--- src/rtl/axil_pkg.sv ---
// Shared AXI4-Lite response codes and bridge FSM state encoding.
package axil_pkg;

    localparam logic [1:0] RESP_OKAY   = 2'b00;
    localparam logic [1:0] RESP_EXOKAY = 2'b01;
    localparam logic [1:0] RESP_SLVERR = 2'b10;
    localparam logic [1:0] RESP_DECERR = 2'b11;

    typedef enum logic [2:0] {
        IDLE,
        WR_REQ,
        WR_RESP,
        RD_REQ,
        RD_RESP,
        RSP
    } axil_mst_state_t;

endpackage

--- src/rtl/axil_master_if.sv ---
// AXI4-Lite five-channel bundle between the command bridge (master) and a slave.
interface axil_master_if #(
    parameter int ADDR_WIDTH = 8,
    parameter int DATA_WIDTH = 32
);
    logic [ADDR_WIDTH-1:0]   awaddr;
    logic                    awvalid;
    logic                    awready;
    logic [DATA_WIDTH-1:0]   wdata;
    logic [DATA_WIDTH/8-1:0] wstrb;
    logic                    wvalid;
    logic                    wready;
    logic [1:0]              bresp;
    logic                    bvalid;
    logic                    bready;
    logic [ADDR_WIDTH-1:0]   araddr;
    logic                    arvalid;
    logic                    arready;
    logic [DATA_WIDTH-1:0]   rdata;
    logic [1:0]              rresp;
    logic                    rvalid;
    logic                    rready;

    modport master (
        output awaddr, awvalid, wdata, wstrb, wvalid, bready, araddr, arvalid, rready,
        input  awready, wready, bresp, bvalid, arready, rdata, rresp, rvalid
    );

    modport slave (
        input  awaddr, awvalid, wdata, wstrb, wvalid, bready, araddr, arvalid, rready,
        output awready, wready, bresp, bvalid, arready, rdata, rresp, rvalid
    );
endinterface

--- src/rtl/axil_master.sv ---
// Single-outstanding command to AXI4-Lite bridge with registered AXI and response outputs.
// Optional misaligned-address rejection is enabled by defining AXIL_MASTER_ALIGN_CHK_EN.
module axil_master
    import axil_pkg::*;
#(
    parameter int ADDR_WIDTH = 8,
    parameter int DATA_WIDTH = 32
) (
    input  logic                    clk,
    input  logic                    rst,
    input  logic                    cmd_valid,
    output logic                    cmd_ready,
    input  logic                    cmd_we,
    input  logic [ADDR_WIDTH-1:0]   cmd_addr,
    input  logic [DATA_WIDTH-1:0]   cmd_wdata,
    input  logic [DATA_WIDTH/8-1:0] cmd_wstrb,
    output logic                    rsp_valid,
    input  logic                    rsp_ready,
    output logic                    rsp_we,
    output logic [DATA_WIDTH-1:0]   rsp_rdata,
    output logic [1:0]              rsp_resp,
    axil_master_if.master           axi
);

    axil_mst_state_t state_q, state_d;
    logic aw_done_q, aw_done_d, w_done_q, w_done_d;
    logic awvalid_q, awvalid_d, wvalid_q, wvalid_d, arvalid_q, arvalid_d;
    logic bready_q, bready_d, rready_q, rready_d;
    logic rsp_valid_q, rsp_valid_d, rsp_we_q, rsp_we_d;
    logic [DATA_WIDTH-1:0]   rsp_rdata_q, rsp_rdata_d;
    logic [1:0]              rsp_resp_q, rsp_resp_d;
    logic [ADDR_WIDTH-1:0]   addr_q, addr_d;
    logic [DATA_WIDTH-1:0]   wdata_q, wdata_d;
    logic [DATA_WIDTH/8-1:0] wstrb_q, wstrb_d;
    logic                    we_q, we_d;

    logic cmd_hs, aw_hs, w_hs, b_hs, ar_hs, r_hs, misaligned;

    assign cmd_ready = (state_q == IDLE) && !rst;
    assign cmd_hs    = cmd_valid && cmd_ready;
    assign aw_hs     = awvalid_q && axi.awready;
    assign w_hs      = wvalid_q && axi.wready;
    assign b_hs      = bready_q && axi.bvalid;
    assign ar_hs     = arvalid_q && axi.arready;
    assign r_hs      = rready_q && axi.rvalid;

`ifdef AXIL_MASTER_ALIGN_CHK_EN
    localparam int STRB_W = DATA_WIDTH / 8;
    assign misaligned = (cmd_addr & ADDR_WIDTH'(STRB_W - 1)) != '0;
`else
    assign misaligned = 1'b0;
`endif

    always_comb begin
        // NOTE: every _d gets its hold value first so no path through the case infers a latch.
        state_d     = state_q;
        aw_done_d   = aw_done_q;
        w_done_d    = w_done_q;
        awvalid_d   = awvalid_q;
        wvalid_d    = wvalid_q;
        arvalid_d   = arvalid_q;
        bready_d    = bready_q;
        rready_d    = rready_q;
        rsp_valid_d = rsp_valid_q;
        rsp_we_d    = rsp_we_q;
        rsp_rdata_d = rsp_rdata_q;
        rsp_resp_d  = rsp_resp_q;
        addr_d      = addr_q;
        wdata_d     = wdata_q;
        wstrb_d     = wstrb_q;
        we_d        = we_q;

        unique case (state_q)
            IDLE: if (cmd_hs) begin
                addr_d  = cmd_addr;
                wdata_d = cmd_wdata;
                wstrb_d = cmd_wstrb;
                we_d    = cmd_we;
                if (misaligned) begin
                    state_d     = RSP;
                    rsp_valid_d = 1'b1;
                    rsp_we_d    = cmd_we;
                    rsp_rdata_d = '0;
                    rsp_resp_d  = RESP_SLVERR;
                end else if (cmd_we) begin
                    state_d   = WR_REQ;
                    awvalid_d = 1'b1;
                    wvalid_d  = 1'b1;
                    aw_done_d = 1'b0;
                    w_done_d  = 1'b0;
                end else begin
                    state_d   = RD_REQ;
                    arvalid_d = 1'b1;
                end
            end
            WR_REQ: begin
                // AW and W retire independently; B is awaited once both have landed.
                if (aw_hs) begin
                    awvalid_d = 1'b0;
                    aw_done_d = 1'b1;
                end
                if (w_hs) begin
                    wvalid_d = 1'b0;
                    w_done_d = 1'b1;
                end
                if (aw_done_d && w_done_d) begin
                    state_d  = WR_RESP;
                    bready_d = 1'b1;
                end
            end
            WR_RESP: if (b_hs) begin
                bready_d    = 1'b0;
                rsp_resp_d  = axi.bresp;
                rsp_rdata_d = '0;
                rsp_we_d    = we_q;
                rsp_valid_d = 1'b1;
                state_d     = RSP;
            end
            RD_REQ: if (ar_hs) begin
                arvalid_d = 1'b0;
                rready_d  = 1'b1;
                state_d   = RD_RESP;
            end
            RD_RESP: if (r_hs) begin
                rready_d    = 1'b0;
                rsp_rdata_d = axi.rdata;
                rsp_resp_d  = axi.rresp;
                rsp_we_d    = we_q;
                rsp_valid_d = 1'b1;
                state_d     = RSP;
            end
            RSP: if (rsp_ready) begin
                rsp_valid_d = 1'b0;
                state_d     = IDLE;
            end
            default: state_d = IDLE;
        endcase
    end

    always_ff @(posedge clk) begin
        if (rst) begin
            state_q     <= IDLE;
            aw_done_q   <= 1'b0;
            w_done_q    <= 1'b0;
            awvalid_q   <= 1'b0;
            wvalid_q    <= 1'b0;
            arvalid_q   <= 1'b0;
            bready_q    <= 1'b0;
            rready_q    <= 1'b0;
            rsp_valid_q <= 1'b0;
            rsp_we_q    <= 1'b0;
            rsp_rdata_q <= '0;
            rsp_resp_q  <= RESP_OKAY;
        end else begin
            state_q     <= state_d;
            aw_done_q   <= aw_done_d;
            w_done_q    <= w_done_d;
            awvalid_q   <= awvalid_d;
            wvalid_q    <= wvalid_d;
            arvalid_q   <= arvalid_d;
            bready_q    <= bready_d;
            rready_q    <= rready_d;
            rsp_valid_q <= rsp_valid_d;
            rsp_we_q    <= rsp_we_d;
            rsp_rdata_q <= rsp_rdata_d;
            rsp_resp_q  <= rsp_resp_d;
        end
    end

    // NOTE: the command capture registers carry no reset; they are only observed while a valid they qualify is high.
    always_ff @(posedge clk) begin
        addr_q  <= addr_d;
        wdata_q <= wdata_d;
        wstrb_q <= wstrb_d;
        we_q    <= we_d;
    end

    assign axi.awaddr  = addr_q;
    assign axi.awvalid = awvalid_q;
    assign axi.wdata   = wdata_q;
    assign axi.wstrb   = wstrb_q;
    assign axi.wvalid  = wvalid_q;
    assign axi.bready  = bready_q;
    assign axi.araddr  = addr_q;
    assign axi.arvalid = arvalid_q;
    assign axi.rready  = rready_q;

    assign rsp_valid = rsp_valid_q;
    assign rsp_we    = rsp_we_q;
    assign rsp_rdata = rsp_rdata_q;
    assign rsp_resp  = rsp_resp_q;

endmodule

--- src/flat_wrapper.sv ---
// flat-port wrapper written by rule: the top's interface ports become plain ports
module axil_master_flat import axil_pkg::*;
#(
    parameter int ADDR_WIDTH = 8,
    parameter int DATA_WIDTH = 32
)
  (clk, rst, cmd_valid, cmd_ready, cmd_we, cmd_addr, cmd_wdata, cmd_wstrb, rsp_valid, rsp_ready, rsp_we, rsp_rdata, rsp_resp, axi_awaddr, axi_awvalid, axi_wdata, axi_wstrb, axi_wvalid, axi_bready, axi_araddr, axi_arvalid, axi_rready, axi_awready, axi_wready, axi_bresp, axi_bvalid, axi_arready, axi_rdata, axi_rresp, axi_rvalid);
  axil_master_if #(.ADDR_WIDTH(ADDR_WIDTH), .DATA_WIDTH(DATA_WIDTH)) axi_i ();
  input  logic clk;
  input  logic rst;
  input  logic cmd_valid;
  output logic cmd_ready;
  input  logic cmd_we;
  input  logic [ADDR_WIDTH-1:0] cmd_addr;
  input  logic [DATA_WIDTH-1:0] cmd_wdata;
  input  logic [DATA_WIDTH/8-1:0] cmd_wstrb;
  output logic rsp_valid;
  input  logic rsp_ready;
  output logic rsp_we;
  output logic [DATA_WIDTH-1:0] rsp_rdata;
  output logic [1:0] rsp_resp;
  output wire logic [$bits(axi_i.awaddr)-1:0] axi_awaddr;
  output wire logic [$bits(axi_i.awvalid)-1:0] axi_awvalid;
  output wire logic [$bits(axi_i.wdata)-1:0] axi_wdata;
  output wire logic [$bits(axi_i.wstrb)-1:0] axi_wstrb;
  output wire logic [$bits(axi_i.wvalid)-1:0] axi_wvalid;
  output wire logic [$bits(axi_i.bready)-1:0] axi_bready;
  output wire logic [$bits(axi_i.araddr)-1:0] axi_araddr;
  output wire logic [$bits(axi_i.arvalid)-1:0] axi_arvalid;
  output wire logic [$bits(axi_i.rready)-1:0] axi_rready;
  input wire logic [$bits(axi_i.awready)-1:0] axi_awready;
  input wire logic [$bits(axi_i.wready)-1:0] axi_wready;
  input wire logic [$bits(axi_i.bresp)-1:0] axi_bresp;
  input wire logic [$bits(axi_i.bvalid)-1:0] axi_bvalid;
  input wire logic [$bits(axi_i.arready)-1:0] axi_arready;
  input wire logic [$bits(axi_i.rdata)-1:0] axi_rdata;
  input wire logic [$bits(axi_i.rresp)-1:0] axi_rresp;
  input wire logic [$bits(axi_i.rvalid)-1:0] axi_rvalid;
  assign axi_awaddr = axi_i.awaddr;
  assign axi_awvalid = axi_i.awvalid;
  assign axi_wdata = axi_i.wdata;
  assign axi_wstrb = axi_i.wstrb;
  assign axi_wvalid = axi_i.wvalid;
  assign axi_bready = axi_i.bready;
  assign axi_araddr = axi_i.araddr;
  assign axi_arvalid = axi_i.arvalid;
  assign axi_rready = axi_i.rready;
  assign axi_i.awready = axi_awready;
  assign axi_i.wready = axi_wready;
  assign axi_i.bresp = axi_bresp;
  assign axi_i.bvalid = axi_bvalid;
  assign axi_i.arready = axi_arready;
  assign axi_i.rdata = axi_rdata;
  assign axi_i.rresp = axi_rresp;
  assign axi_i.rvalid = axi_rvalid;
  axil_master #(.ADDR_WIDTH(ADDR_WIDTH), .DATA_WIDTH(DATA_WIDTH)) u_core (.clk(clk), .rst(rst), .cmd_valid(cmd_valid), .cmd_ready(cmd_ready), .cmd_we(cmd_we), .cmd_addr(cmd_addr), .cmd_wdata(cmd_wdata), .cmd_wstrb(cmd_wstrb), .rsp_valid(rsp_valid), .rsp_ready(rsp_ready), .rsp_we(rsp_we), .rsp_rdata(rsp_rdata), .rsp_resp(rsp_resp), .axi(axi_i));
endmodule
--- config.mk ---
export PLATFORM = ihp-sg13g2
export DESIGN_NAME = axil_master_flat
export DESIGN_NICKNAME = d
export VERILOG_FILES = /design/src/rtl/axil_pkg.sv /design/src/rtl/axil_master_if.sv /design/src/rtl/axil_master.sv /design/src/flat_wrapper.sv
export SDC_FILE = /design/constraint.sdc
export NUM_CORES = 1
export LEC_CHECK = 0
export BUFFER_PORTS_ARGS = -buffer_cell sg13g2_buf_1
export CAP_MARGIN = 25
export CORE_MARGIN = 20
export CORE_UTILIZATION = 35
export DETAILED_ROUTE_END_ITERATION = 7
export PLACE_DENSITY = 0.7
export SYNTH_ARGS = -nofsm -noshare
export SYNTH_HDL_FRONTEND = slang
export SYNTH_SLANG_ARGS = --single-unit
--- constraint.sdc ---
create_clock -name clk -period 1.4 [get_ports clk]
set_clock_uncertainty 0.15 [all_clocks]
set_input_delay 0.42 -clock clk [delete_from_list [all_inputs] [get_ports clk]]
set_output_delay 0.42 -clock clk [all_outputs]
set_load 0.02 [all_outputs]
# Word level (Yosys, flattened, before mapping)
# Cells that the tools add are included.
[word_totals]
register_bits = 91
output_inout_bits = 94
[op_classes]
n_eq_ne = 15
n_mux = 45
reduce_logical = 26
[ops]
columns = ["operator", "count"]
rows = [
  ["32-bit 2-to-1 mux", 2],
  ["32-bit case mux with 2 select lines", 1],
  ["1-bit 2-to-1 mux", 22],
  ["3-bit 2-to-1 mux", 6],
  ["3-bit case mux with 6 select lines", 1],
  ["1-bit case mux with 2 select lines", 8],
  ["4-bit AND reduction", 4],
  ["2-bit by 1-bit inequality test with 1-bit output (second input constant)", 7],
  ["3-bit AND reduction", 4],
  ["2-bit nonzero test", 5],
  ["1-bit logical AND", 8],
  ["3-bit by 2-bit == test with 1-bit output (second input constant)", 2],
  ["3-bit == test (second input constant)", 2],
  ["2-bit 2-to-1 mux", 3],
  ["2-bit inequality test (second input constant)", 3],
  ["6-bit AND reduction", 1],
  ["2-bit case mux with 2 select lines", 1],
  ["3-bit by 1-bit == test with 1-bit output (second input constant)", 1],
  ["3-bit logical NOT", 1],
  ["1-bit case mux with 3 select lines", 1],
  ["3-bit nonzero test", 1],
  ["2-bit AND reduction", 1],
  ["1-bit logical NOT", 1],
]

# Depth between registers and ports, before layout
# Gate-level depths: netlist (run 1).
[logic_depth]
word_depth = 6
ltp_mapped = 7

# Worst setup path before layout (run 1)
# Ideal clock, no wire load.
[synth_timing]
path_type = "input-to-output"
startpoint = "in rst"
endpoint = "out cmd_ready"
arrival_ns = 0.863
required_time_ns = 0.830
setup_slack_ns = -0.033
stages = 3
n_path_buf = 2
path_cell_list = "buf_1 buf_1 nor2b_1"
[synth_via]
elab_chain_len = 2
[synth_lines]
columns = ["element", "line_no", "source"]
rows = [
  ["start: declaration", "flat_wrapper.sv:10", "input logic rst;"],
  ["1-bit logical NOT", "axil_master.sv:39", "assign cmd_ready = (state_q == IDLE) && !rst;"],
  ["1-bit logical AND", "axil_master.sv:39", ""],
  ["end: declaration", "flat_wrapper.sv:12", "output logic cmd_ready;"],
]
# No other way between the ends.

# Worst setup path after layout (run 1)
[layout_timing]
startpoint = "reg u_core.state_q[0]"
endpoint = "out cmd_ready"
[layout_via]
elab_chain_len = 2
[layout_lines]
columns = ["element", "line_no", "source"]
rows = [
  ["start: declaration", "axil_master.sv:25", "axil_mst_state_t state_q, state_d;"],
  ["start signal: assignment", "axil_master.sv:155", "state_q <= state_d;"],
  ["3-bit logical NOT", "axil_master.sv:39", ""],
  ["1-bit logical AND", "axil_master.sv:39", ""],
]
# No other way between the ends.

==> results by group, run 1 <==
Clock tree
  • Worst-skew pair later-pin latency: 0.30 ns
  • CTS tree: built
  • Inserted Clock Buffers: 17
  • Clk sinks: 91
  • Clock-pin slew on the worst setup and hold paths: 0.03 ns
  • CTS Buffer Depth: 2
  • Hold-fix buffers, CTS: 0
  • H-tree levels: 4
  • CTS Root Cell: buf_8

Detailed routing
  • WL/cell: 26.3 um
  • Remaining DRCs: 0
  • Post-DR vias/cell: 5.01
  • DRT Pass-1 Iters: 4
  • Vias: 3,336
  • DRT iter0 DRCs: 188
  • Number of routed nets with antenna violations: 0
  • Post-Route WL: 17.5 mm

Synth
  • Synth Cell Area: 7360 sq um
  • YS warnings: 1
  • Synth cell types: 30
  • Syn Area/Cell: 21.3 sq um
  • Sequential area share after synthesis: 60.5%
  • Cells after Synth: 345
  • Yosys reg bits: 91

Global routing
  • Largest net degree at the start of global routing: 17
  • Global-route wire length before repair: 25.8 mm
  • Initial antenna violation count: 0
  • Congestion Overflow GR: 0
  • Number of global-route vias before repair: 3,532
  • Overall routing resource usage: 6.91%

Power
  • Flop pwr share: 49.7%
  • Tot Pwr: 9.49 mW
  • Logic pwr share: 23.8%
  • Clock Power Share: 26.5%
  • Power Density: 935 nW/um^2
  • Switching power: 2.29 mW
  • Worst VDD drop: 9.96 mV
  • Sw frac: 24.2%
  • Leak: 686 nW
  • Power Internal: 7.19 mW

Critical path
  • CP Launch Type: flop
  • Critical Path RT: 0.83 ns
  • CP max stage cell: dfrbpq_2
  • CP Capture Type: output port
  • Worst Path Arrival: 0.83 ns
  • Crit path max fanout: 2
  • Worst Path Class, Setup: reg -> out
  • Worst path cell trace: nor3_2, nor2b_2, buf_8
  • Worst path max stage delay: 0.19 ns

Timing
  • Slew Limit Fails: 0
  • Tcrit/Tclk final: 99.9%
  • WHS: 0.142 ns
  • Period minus WS final: 1.40 ns
  • Hold Vio Cnt, Final: 0
  • Fmax: 715 MHz
  • Slew @ Worst Pin: 0.209 ns
  • Relative slew slack: 91.7%
  • Setup violations, final: 0
  • RSZ-0062 raised after global routing: yes
  • Max-fanout violation count: 1
  • Setup TNS: 0 ns

Run status
  • Failing checks: fanout limit
  • Outcome: finished with violations

Floorplan
  • FP Rows: 37
  • Initial Utilization: 36.4%
  • Die area: 34,200 sq um
  • Core area: 20,200 sq um
  • # Taps: 0
  • Chip Width: 185 um
  • Die Height: 185 um
  • Top-level port count: 184

Final layout
  • Final #Nets: 753
  • Syn-to-layout area delta: 37.8%
  • Share of cells above drive strength 1: 6.76%
  • Commonest non-fill, non-tap cell in the layout: buf_1
  • Commonest cells after routing, fill and taps aside: 222 x buf_1, 91 x tiehi, 88 x dfrbpq_1, 47 x mux2_1, 44 x a21oi_1
  • Antenna Cells: 0

Job
  • Max-Cap Viols: 0

Place
  • Post-DP HPWL: 14.7 mm
  • IO Port Bufs: 183
  • Routability cong.: 0.532

Hold path
  • Hold Crit Class: reg -> reg
==> worst max-delay path, delay by kind of cell, from the launching register on <==
family,cells,cell delay (ns)
and+or+nand+nor,2,0.26
buffers and inverters,1,0.09
DFF,1,0.19
==> path summary, 6_finish.rpt <==
check,from,end,slack [ns],cells past startpoint
worst min-delay path,u_core.rsp_rdata[3],u_core.rsp_rdata[3],0.14,2
worst max-delay path,u_core.state_q[0],cmd_ready,0.0008,3
worst max register to register,u_core.state_q[2],u_core.rsp_rdata[24],0.08,8
worst min register to register,u_core.rsp_rdata[3],u_core.rsp_rdata[3],0.14,2
==> through the flow <==
step	util, %	setup slack (ns)	std cells	instance area, sq um
after floorplan	-	0.0263	435	8020
after global placement	45.9	-0.0625	635	9280
after detailed placement	45.9	-0.114	635	9280
after CTS	50.1	-0.0133	663	10100
after global routing	50.2	-0.0558	666	10100
final	50.2	0.000750	666	10100
==> synthesized netlist by cell type <==
master	number	area (sq um)
a21o_1	2	25.4
a21oi_1	44	399
a22oi_1	3	32.5
and2_1	3	27.2
and3_1	1	12.7
and4_1	1	14.5
buf_1	13	94.3
buf_16	3	136
buf_2	4	36.3
buf_4	1	14.5
buf_8	9	212
dfrbpq_1	91	4460
inv_1	3	16.3
mux2_1	47	853
nand2_1	40	290
nand2_2	1	10.9
nand2b_1	1	9.07
nand3_1	36	327
nand3b_1	3	38.1
nand4_1	3	32.7
nor2_1	12	87.1
nor2_2	1	10.9
nor2b_1	5	45.4
nor2b_2	2	25.4
nor3_1	8	72.6
nor3_2	1	16.3
o21ai_1	2	18.1
or2_1	2	18.1
or2_2	2	21.8
tiehi	1	7.26
==> cell type report <==
class / count / area (sq um)
Fill cell: 1158 / 10100
Sequential cell: 91 / 4460
Multi-Input combinational cell: 220 / 2390
Timing Repair Buffer: 239 / 1840
Clock buffer: 17 / 749
Tie cell: 91 / 660
Clock inverter: 5 / 27.2
Inverter: 3 / 16.3
==> what timing repair did <==
item                                    in CTS  in global routing
hold endpoints to repair                     0                  0
setup buffers                                6                  3
gates resized for setup                      5                  1
endpoints found under the setup margin       5                 11
pin swaps                                    1                  0
==> registers in the layout, indices dropped and copies added, names as in the netlist <==
signal,flops
u_core.axi.wdata,32
u_core.axi.awvalid,1
u_core.axi.araddr,8
u_core.rsp_valid,1
u_core.rsp_we,1
u_core.w_done_q,1
u_core.rsp_resp,2
u_core.axi.wstrb,4
u_core.axi.wvalid,1
u_core.we_q,1
u_core.axi.rready,1
u_core.rsp_rdata,32
u_core.axi.arvalid,1
u_core.axi.bready,1
u_core.aw_done_q,1
u_core.state_q,3
==> metal layers <==
| metal | vias up | wire length (um) | track usage (%) | part of all wire (%) |
|---|---|---|---|---|
| Metal2 | 1473 | 10600 | 19.7 | 61 |
| Metal3 | 54 | 6470 | 9.04 | 37 |
| Metal5 | - | 0 | 0 | 0 |
| Metal1 | 1809 | - | - | - |
| Metal4 | 0 | 417 | 0.185 | 2.4 |
==> power groups by stage <==
stage          Sequential (mW)  Clock [mW]  Combinational, mW
3_3_place_gp              4.72           0               2.15
2_1_floorplan             5.09           0               1.16
4_1_cts                   4.73        2.56               2.27
5_1_grt                   4.78        2.66               2.44
3_5_place_dp              4.76           0               2.19
6_report                  4.72        2.51               2.25
==> logic make-up after synthesis <==
logic type             count (synthesis)  share of synthesized area, %
buffers and inverters                 33                          6.92
AOI/OAI and AO/OA                     51                          6.45
and+or+nand+nor                      122                          14.4
other                                  1                        0.0986
DFF                                   91                          60.5
muxes                                 47                          11.6
No activity file was read; power rests on OpenSTA's default activity.
==> inputs of run 2 (changes only) <==
Settings changed: CORE_UTILIZATION 35 to 53, GPL_ROUTABILITY_DRIVEN from default to 0, PLACE_DENSITY 0.7 to 0.95.
Clock period 1.4 ns to 1.65 ns, I/O delays scaled along.
==> run 2 against run 1 <==
- global-route usage rose by 2.4 points
- sequential cell count did not move
- the run still ends with fanout limit unresolved
- non-clock buffer count fell by 10
- die area fell by 27%
- via count rose by 2.6%
==> results by group, run 2 (synthesized netlist as in run 1, its figures left out) <==
Run status
  • Outcome: finished with violations
  • Failing checks: fanout limit

Detailed routing
  • Routed wl Metal3: 5.77 mm (-11%)
  • Remaining DRCs: 0 (unchanged)
  • DRT iter0 DRCs: 193 (+2.7%)
  • Metal2 wire length: 11.0 mm (+3.6%)
  • DRT Pass-1 Iters: 4 (unchanged)
  • Post-DR vias/cell: 5.22 (+4.2%)
  • Post-Route WL: 17.4 mm (-0.68%)
  • Metal4 Routed Length: 617 um (+48%)
  • Number of routed nets with antenna violations: 0 (unchanged)
  • Vias: 3,423 (+2.6%)
  • WL/cell: 26.5 um (+0.83%)

Floorplan
  • Chip Width: 158 um (-15%)
  • Die Height: 158 um (-15%)
  • FP Rows: 30 (-19%)
  • Initial Utilization: 55.2% (+19 points)
  • Core area: 13,300 sq um (-34%)
  • Top-level port count: 184 (unchanged)
  • # Taps: 0 (unchanged)
  • Die area: 24,900 sq um (-27%)

Critical path
  • Worst path max stage delay: 0.20 ns (about the same)
  • CP most frequent cell: buf_8
  • Reg2Reg Depth: 8 (unchanged)
  • Crit path depth: 4 (+1)
  • CP max stage cell: dfrbpq_2
  • CP Capture Type: output port
  • CP Launch Type: flop
  • Worst Path Class, Setup: reg -> out
  • Crit path max fanout: 5 (+3)
  • Worst R2R Start: u_core.state_q[1]
  • Family with the most delay on the worst path: simple AND/OR/NAND/NOR gates
  • Critical Path RT: 1.00 ns (+0.17 ns)
  • Register-to-register setup slack: 0.12 ns (+0.04 ns)
  • Setup crit start: u_core.state_q[1]
  • CP bufs+invs: 2 (+1)
  • Worst path cell trace: buf_8, nor3_2, nor2b_2, buf_8
  • R2R Path End: u_core.rsp_rdata[14]
  • Worst Path Arrival: 0.97 ns (+0.14 ns)

Final layout
  • FF+latch area: 4460 sq um (about the same)
  • Antenna Cells: 0 (unchanged)
  • Final #Nets: 743 (-1.3%)
  • Commonest non-fill, non-tap cell in the layout: buf_1
  • Post-route cell area: 9690 sq um (-4.5%)
  • Commonest cells after routing, fill and taps aside: 221 x buf_1, 91 x tiehi, 89 x dfrbpq_1, 47 x mux2_1, 44 x a21oi_1
  • Syn-to-layout area delta: 31.7%
  • Area occupied by multi-input gates: 2390 sq um (unchanged)
  • Number of fill cells: 619 (-47%)
  • Share of cells above drive strength 1: 5.34% (-1.4 points)

Timing
  • Max-fanout violation count: 1 (unchanged)
  • Slew @ Worst Pin: 0.209 ns (-0.000294 ns)
  • Relative slew slack: 91.7% (about the same)
  • RSZ-0062 raised after global routing: yes
  • Setup violations, final: 0 (unchanged)
  • Hold Vio Cnt, Final: 0 (unchanged)
  • Fmax: 620 MHz
  • WHS: 0.144 ns (+0.00277 ns)
  • Period minus WS final: 1.61 ns
  • Final WS setup: 0.0378 ns (+0.0370 ns)
  • Setup TNS: 0 ns (unchanged)
  • Slew Limit Fails: 0 (unchanged)
  • Tcrit/Tclk final: 97.7%

Power
  • Power Density: 746 nW/um^2 (-20%)
  • Switching power: 1.83 mW (-20%)
  • Sw frac: 25.4% (+1.2 points)
  • Tot Pwr: 7.23 mW (-24%)
  • Logic pwr share: 26.9% (+3.1 points)
  • Leak: 280 nW (-59%)
  • Power Internal: 5.40 mW (-25%)
  • Clock Power Share: 17.6% (-8.9 points)
  • Worst VDD drop: 9.65 mV (-3.0%)
  • Flop pwr share: 55.5% (+5.8 points)

Hold path
  • Hold Crit Class: reg -> reg
  • Hold path start: u_core.rsp_rdata[13]
  • Worst Hold Path EP: u_core.rsp_rdata[13]
  • Hold path cells: 2 (unchanged)

Clock tree
  • Hold-fix buffers, CTS: 0 (unchanged)
  • Worst-skew pair later-pin latency: 0.33 ns (+0.03 ns)
  • H-tree levels: 4 (unchanged)
  • CTS Buffer Depth: 2 (unchanged)
  • Inserted Clock Buffers: 17 (unchanged)
  • Clock-pin slew on the worst setup and hold paths: 0.03 ns (about the same)
  • Clk sinks: 91 (unchanged)
  • CTS tree: built
  • CTS Root Cell: buf_4

Place
  • Cell Area, Placed: 9210 sq um (-0.80%)
  • Place WS: 0.0135 ns (+0.128 ns)
  • Post-DP HPWL: 14.4 mm (-2.1%)
  • IO Port Bufs: 183 (unchanged)

Global routing
  • Initial antenna violation count: 0 (unchanged)
  • Overall routing resource usage: 9.32% (+2.4 points)
  • Number of global-route vias before repair: 3,456 (-2.2%)
  • Largest net degree at the start of global routing: 17 (unchanged)
  • Congestion Overflow GR: 0 (unchanged)
  • Global-route wire length before repair: 25.5 mm (-1.3%)

Job
  • Max-Cap Viols: 0 (unchanged)
==> run 2: power by group through the flow <==
stage / Combinational (mW) / Sequential [mW] / Clock [mW]
after floorplan: 0.973 / 4.32 / 0
after global placement: 1.80 / 4.01 / 0
after detailed placement: 1.86 / 4.05 / 0
after CTS: 1.89 / 4.02 / 1.30
after global routing: 2.08 / 4.06 / 1.38
final: 1.94 / 4.01 / 1.27
==> run 2: worst max-delay path by stage <==
stage / to
after floorplan: cmd_ready
after global placement: u_core.rsp_rdata[31]
after detailed placement: u_core.rsp_rdata[14]
after CTS: cmd_ready
after global routing: cmd_ready
final: cmd_ready
==> run 2: through the flow <==
stage	util (%)	instances
6_report	72.7	656
4_1_cts	72.3	653
3_5_place_dp	69.0	630
2_1_floorplan	-	435
3_3_place_gp	69.0	630
5_1_grt	72.7	656
==> run 2: area by class of cell <==
class,instances,share of cell area (%)
clock buffers,17,4.04
flip-flops and latches,91,46.0
multi-input cells,220,24.7
clock inverters,5,0.281
repair buffers,229,18.0
inverters,3,0.168
tie cells,91,6.81
==> run 2: worst register-to-register path, stage by stage, from the launching register on <==
cell      delay [ns]
dfrbpq_2        0.21
buf_1           0.09
nor2b_2         0.20
a22oi_1         0.14
nor2_2          0.14
buf_8           0.12
buf_2           0.12
nand3_1         0.12
a21oi_1         0.11
==> run 2: what timing repair did <==
action,in CTS,in global routing
endpoints found under the setup margin,1,1
resized for setup,2,5
pin swaps,1,1
setup buffers,1,3
==> run 2: layer usage <==
metal | global-route usage, % | share of wire (%)
Metal5 | 0 | 0
Metal4 | 0.0559 | 3.6
Metal3 | 10.8 | 33
Metal2 | 28.5 | 63
==> inputs of run 3 (changes only) <==
Settings changed: CORE_UTILIZATION 53 to 54, CTS_BUF_LIST from default to sg13g2_buf_8.
==> run 3 against run 2 <==
- the run still ends with fanout limit unresolved
- sequential power barely moved
- register-to-register slack improved by 0.08 ns
- first-iteration DRC count fell by 4.7%
- wire length fell by 3.0%
- largest cell class unchanged
- highest routed layer unchanged
==> results by group, run 3 (synthesized netlist as in run 1, its figures left out) <==
Clock tree
  • CTS Buffer Depth: 2 (unchanged)
  • Clk sinks: 91 (unchanged)
  • Clock-pin slew on the worst setup and hold paths: 0.03 ns (about the same)
  • CTS tree: built
  • Hold-fix buffers, CTS: 0 (unchanged)
  • Inserted Clock Buffers: 17 (unchanged)
  • CTS Root Cell: buf_8
  • Worst-skew pair later-pin latency: 0.23 ns (-0.10 ns)
  • H-tree levels: 4 (unchanged)

Final layout
  • Number of fill cells: 603 (-2.6%)
  • Syn-to-layout area delta: 30.0%
  • Antenna Cells: 0 (unchanged)
  • Commonest non-fill, non-tap cell in the layout: buf_1
  • Share of cells above drive strength 1: 4.80% (-0.54 points)
  • Commonest cells after routing, fill and taps aside: 212 x buf_1, 91 x dfrbpq_1, 91 x tiehi, 47 x mux2_1, 44 x a21oi_1
  • Final #Nets: 733 (-1.3%)

Critical path
  • Worst Path Arrival: 0.92 ns (-0.05 ns)
  • CP max stage cell: dfrbpq_1
  • CP Launch Type: flop
  • Worst path cell trace: buf_2, nor3_2, nor2b_1, buf_2
  • Worst path max stage delay: 0.21 ns (about the same)
  • CP most frequent cell: buf_2
  • R2R Path End: u_core.rsp_rdata[10]
  • Register-to-register setup slack: 0.20 ns (+0.08 ns)
  • Crit path max fanout: 5 (unchanged)
  • CP Capture Type: output port
  • Critical Path RT: 1.00 ns (about the same)
  • Reg2Reg Depth: 7 (-1)
  • Worst Path Class, Setup: reg -> out
  • Worst R2R Start: u_core.state_q[2]

Detailed routing
  • WL/cell: 26.1 um (-1.5%)
  • Metal4 Routed Length: 455 um (-26%)
  • Post-DR vias/cell: 5.19 (-0.47%)
  • DRT Pass-1 Iters: 4 (unchanged)
  • Post-Route WL: 16.8 mm (-3.0%)
  • DRT iter0 DRCs: 184 (-4.7%)
  • Vias: 3,355 (-2.0%)
  • Metal2 wire length: 10.6 mm (-3.2%)
  • Number of routed nets with antenna violations: 0 (unchanged)
  • Routed wl Metal3: 5.76 mm (-0.26%)
  • Remaining DRCs: 0 (unchanged)
  • Max layer used: Metal4

Hold path
  • Hold Crit Class: reg -> reg
  • Hold path cells: 2 (unchanged)
  • Hold path start: u_core.rsp_rdata[2]
  • Worst Hold Path EP: u_core.rsp_rdata[2]

Place
  • IO Port Bufs: 183 (unchanged)
  • Post-DP HPWL: 14.4 mm (+0.47%)

Power
  • Leak: 276 nW (-1.6%)
  • Power Density: 744 nW/um^2 (-0.30%)
  • Worst VDD drop: 18.3 mV (+89%)

Floorplan
  • Core area: 13,200 sq um (-1.2%)
  • Chip Width: 157 um (-0.69%)
  • # Taps: 0 (unchanged)
  • Die area: 24,600 sq um (-1.4%)
  • Die Height: 157 um (-0.69%)
  • FP Rows: 30 (unchanged)
  • Top-level port count: 184 (unchanged)
  • Initial Utilization: 55.9% (+0.68 points)

Timing
  • WHS: 0.144 ns (+0.000114 ns)
  • Max-fanout violation count: 1 (unchanged)
  • Fmax: 638 MHz (+2.9%)
  • Relative slew slack: 91.2% (-0.51 points)
  • Slew Limit Fails: 0 (unchanged)
  • Setup TNS: 0 ns (unchanged)
  • Period minus WS final: 1.57 ns (-0.0454 ns)
  • Hold Vio Cnt, Final: 0 (unchanged)
  • RSZ-0062 raised after global routing: no
  • Slew @ Worst Pin: 0.222 ns (+0.0128 ns)
  • Setup violations, final: 0 (unchanged)
  • Tcrit/Tclk final: 95.0% (-2.8 points)

Global routing
  • Overall routing resource usage: 9.31% (about the same)
  • Initial antenna violation count: 0 (unchanged)
  • Largest net degree at the start of global routing: 17 (unchanged)
  • Global-route wire length before repair: 24.6 mm (-3.3%)
  • Number of global-route vias before repair: 3,403 (-1.5%)
  • Congestion Overflow GR: 0 (unchanged)

Run status
  • Failing checks: fanout limit
  • Outcome: finished with violations

Job
  • Max-Cap Viols: 0 (unchanged)
## run 3: cell count changes in the layout (fill, tap and decap cells not counted), sizes merged
cell	delta
buf	-10
## run 3: metal layers
| metal | vias to the layer above | GRT usage (%) |
|---|---|---|
| Metal1 | 1768 | - |
| Metal2 | 1499 | 28.1 |
| Metal3 | 88 | 11.2 |
| Metal4 | 0 | 0.0757 |
| Metal5 | - | 0 |
## run 3: critical path, delay by kind of cell, from the launching register on
kind	cells	cell delay, ns
simple gates	2	0.25
flops	1	0.21
buf+inv	2	0.23
## run 3: power breakdown
part	switching, mW	internal [mW]	total (mW)
clock	0.536	0.759	1.29
sequential	0.227	3.80	4.02
combinational	1.03	0.774	1.80
## run 3: how the worst max path moves through the flow
stage,from,slack (ns),end
after global placement,axi_bvalid,0.09,u_core.rsp_rdata[13]
final,u_core.state_q[1],0.08,cmd_ready
after detailed placement,axi_rvalid,0.01,u_core.rsp_rdata[10]
after CTS,u_core.state_q[1],0.04,cmd_ready
after floorplan,rst,0.07,cmd_ready
after global routing,u_core.state_q[1],0.01,cmd_ready
## run 3: cell type report
| type | instances | area [sq um] | area share (%) |
|---|---|---|---|
| Sequential cell | 91 | 4460 | 46.6 |
| Multi-Input combinational cell | 220 | 2390 | 24.9 |
| Timing Repair Buffer | 219 | 1620 | 16.9 |
| Tie cell | 91 | 660 | 6.90 |
| Clock buffer | 17 | 401 | 4.19 |
| Clock inverter | 5 | 27.2 | 0.284 |
| Inverter | 3 | 16.3 | 0.171 |
## run 3: timing repair
action	CTS	global route
gates resized for setup	0	2
setup buffers	0	0
endpoints found under the setup margin	0	1
## run 3: through the flow
step / util [%] / instances / worst slack, ns / cell area (sq um) / total power [mW]
after floorplan: - / 435 / 0.0674 / 8020 / 5.29
after global placement: 69.4 / 624 / 0.0922 / 9140 / 5.77
after detailed placement: 69.4 / 624 / 0.0138 / 9140 / 5.86
after CTS: 72.6 / 646 / 0.0352 / 9570 / 7.16
after global routing: 72.7 / 646 / 0.00992 / 9570 / 7.41
final: 72.7 / 646 / 0.0832 / 9570 / 7.12
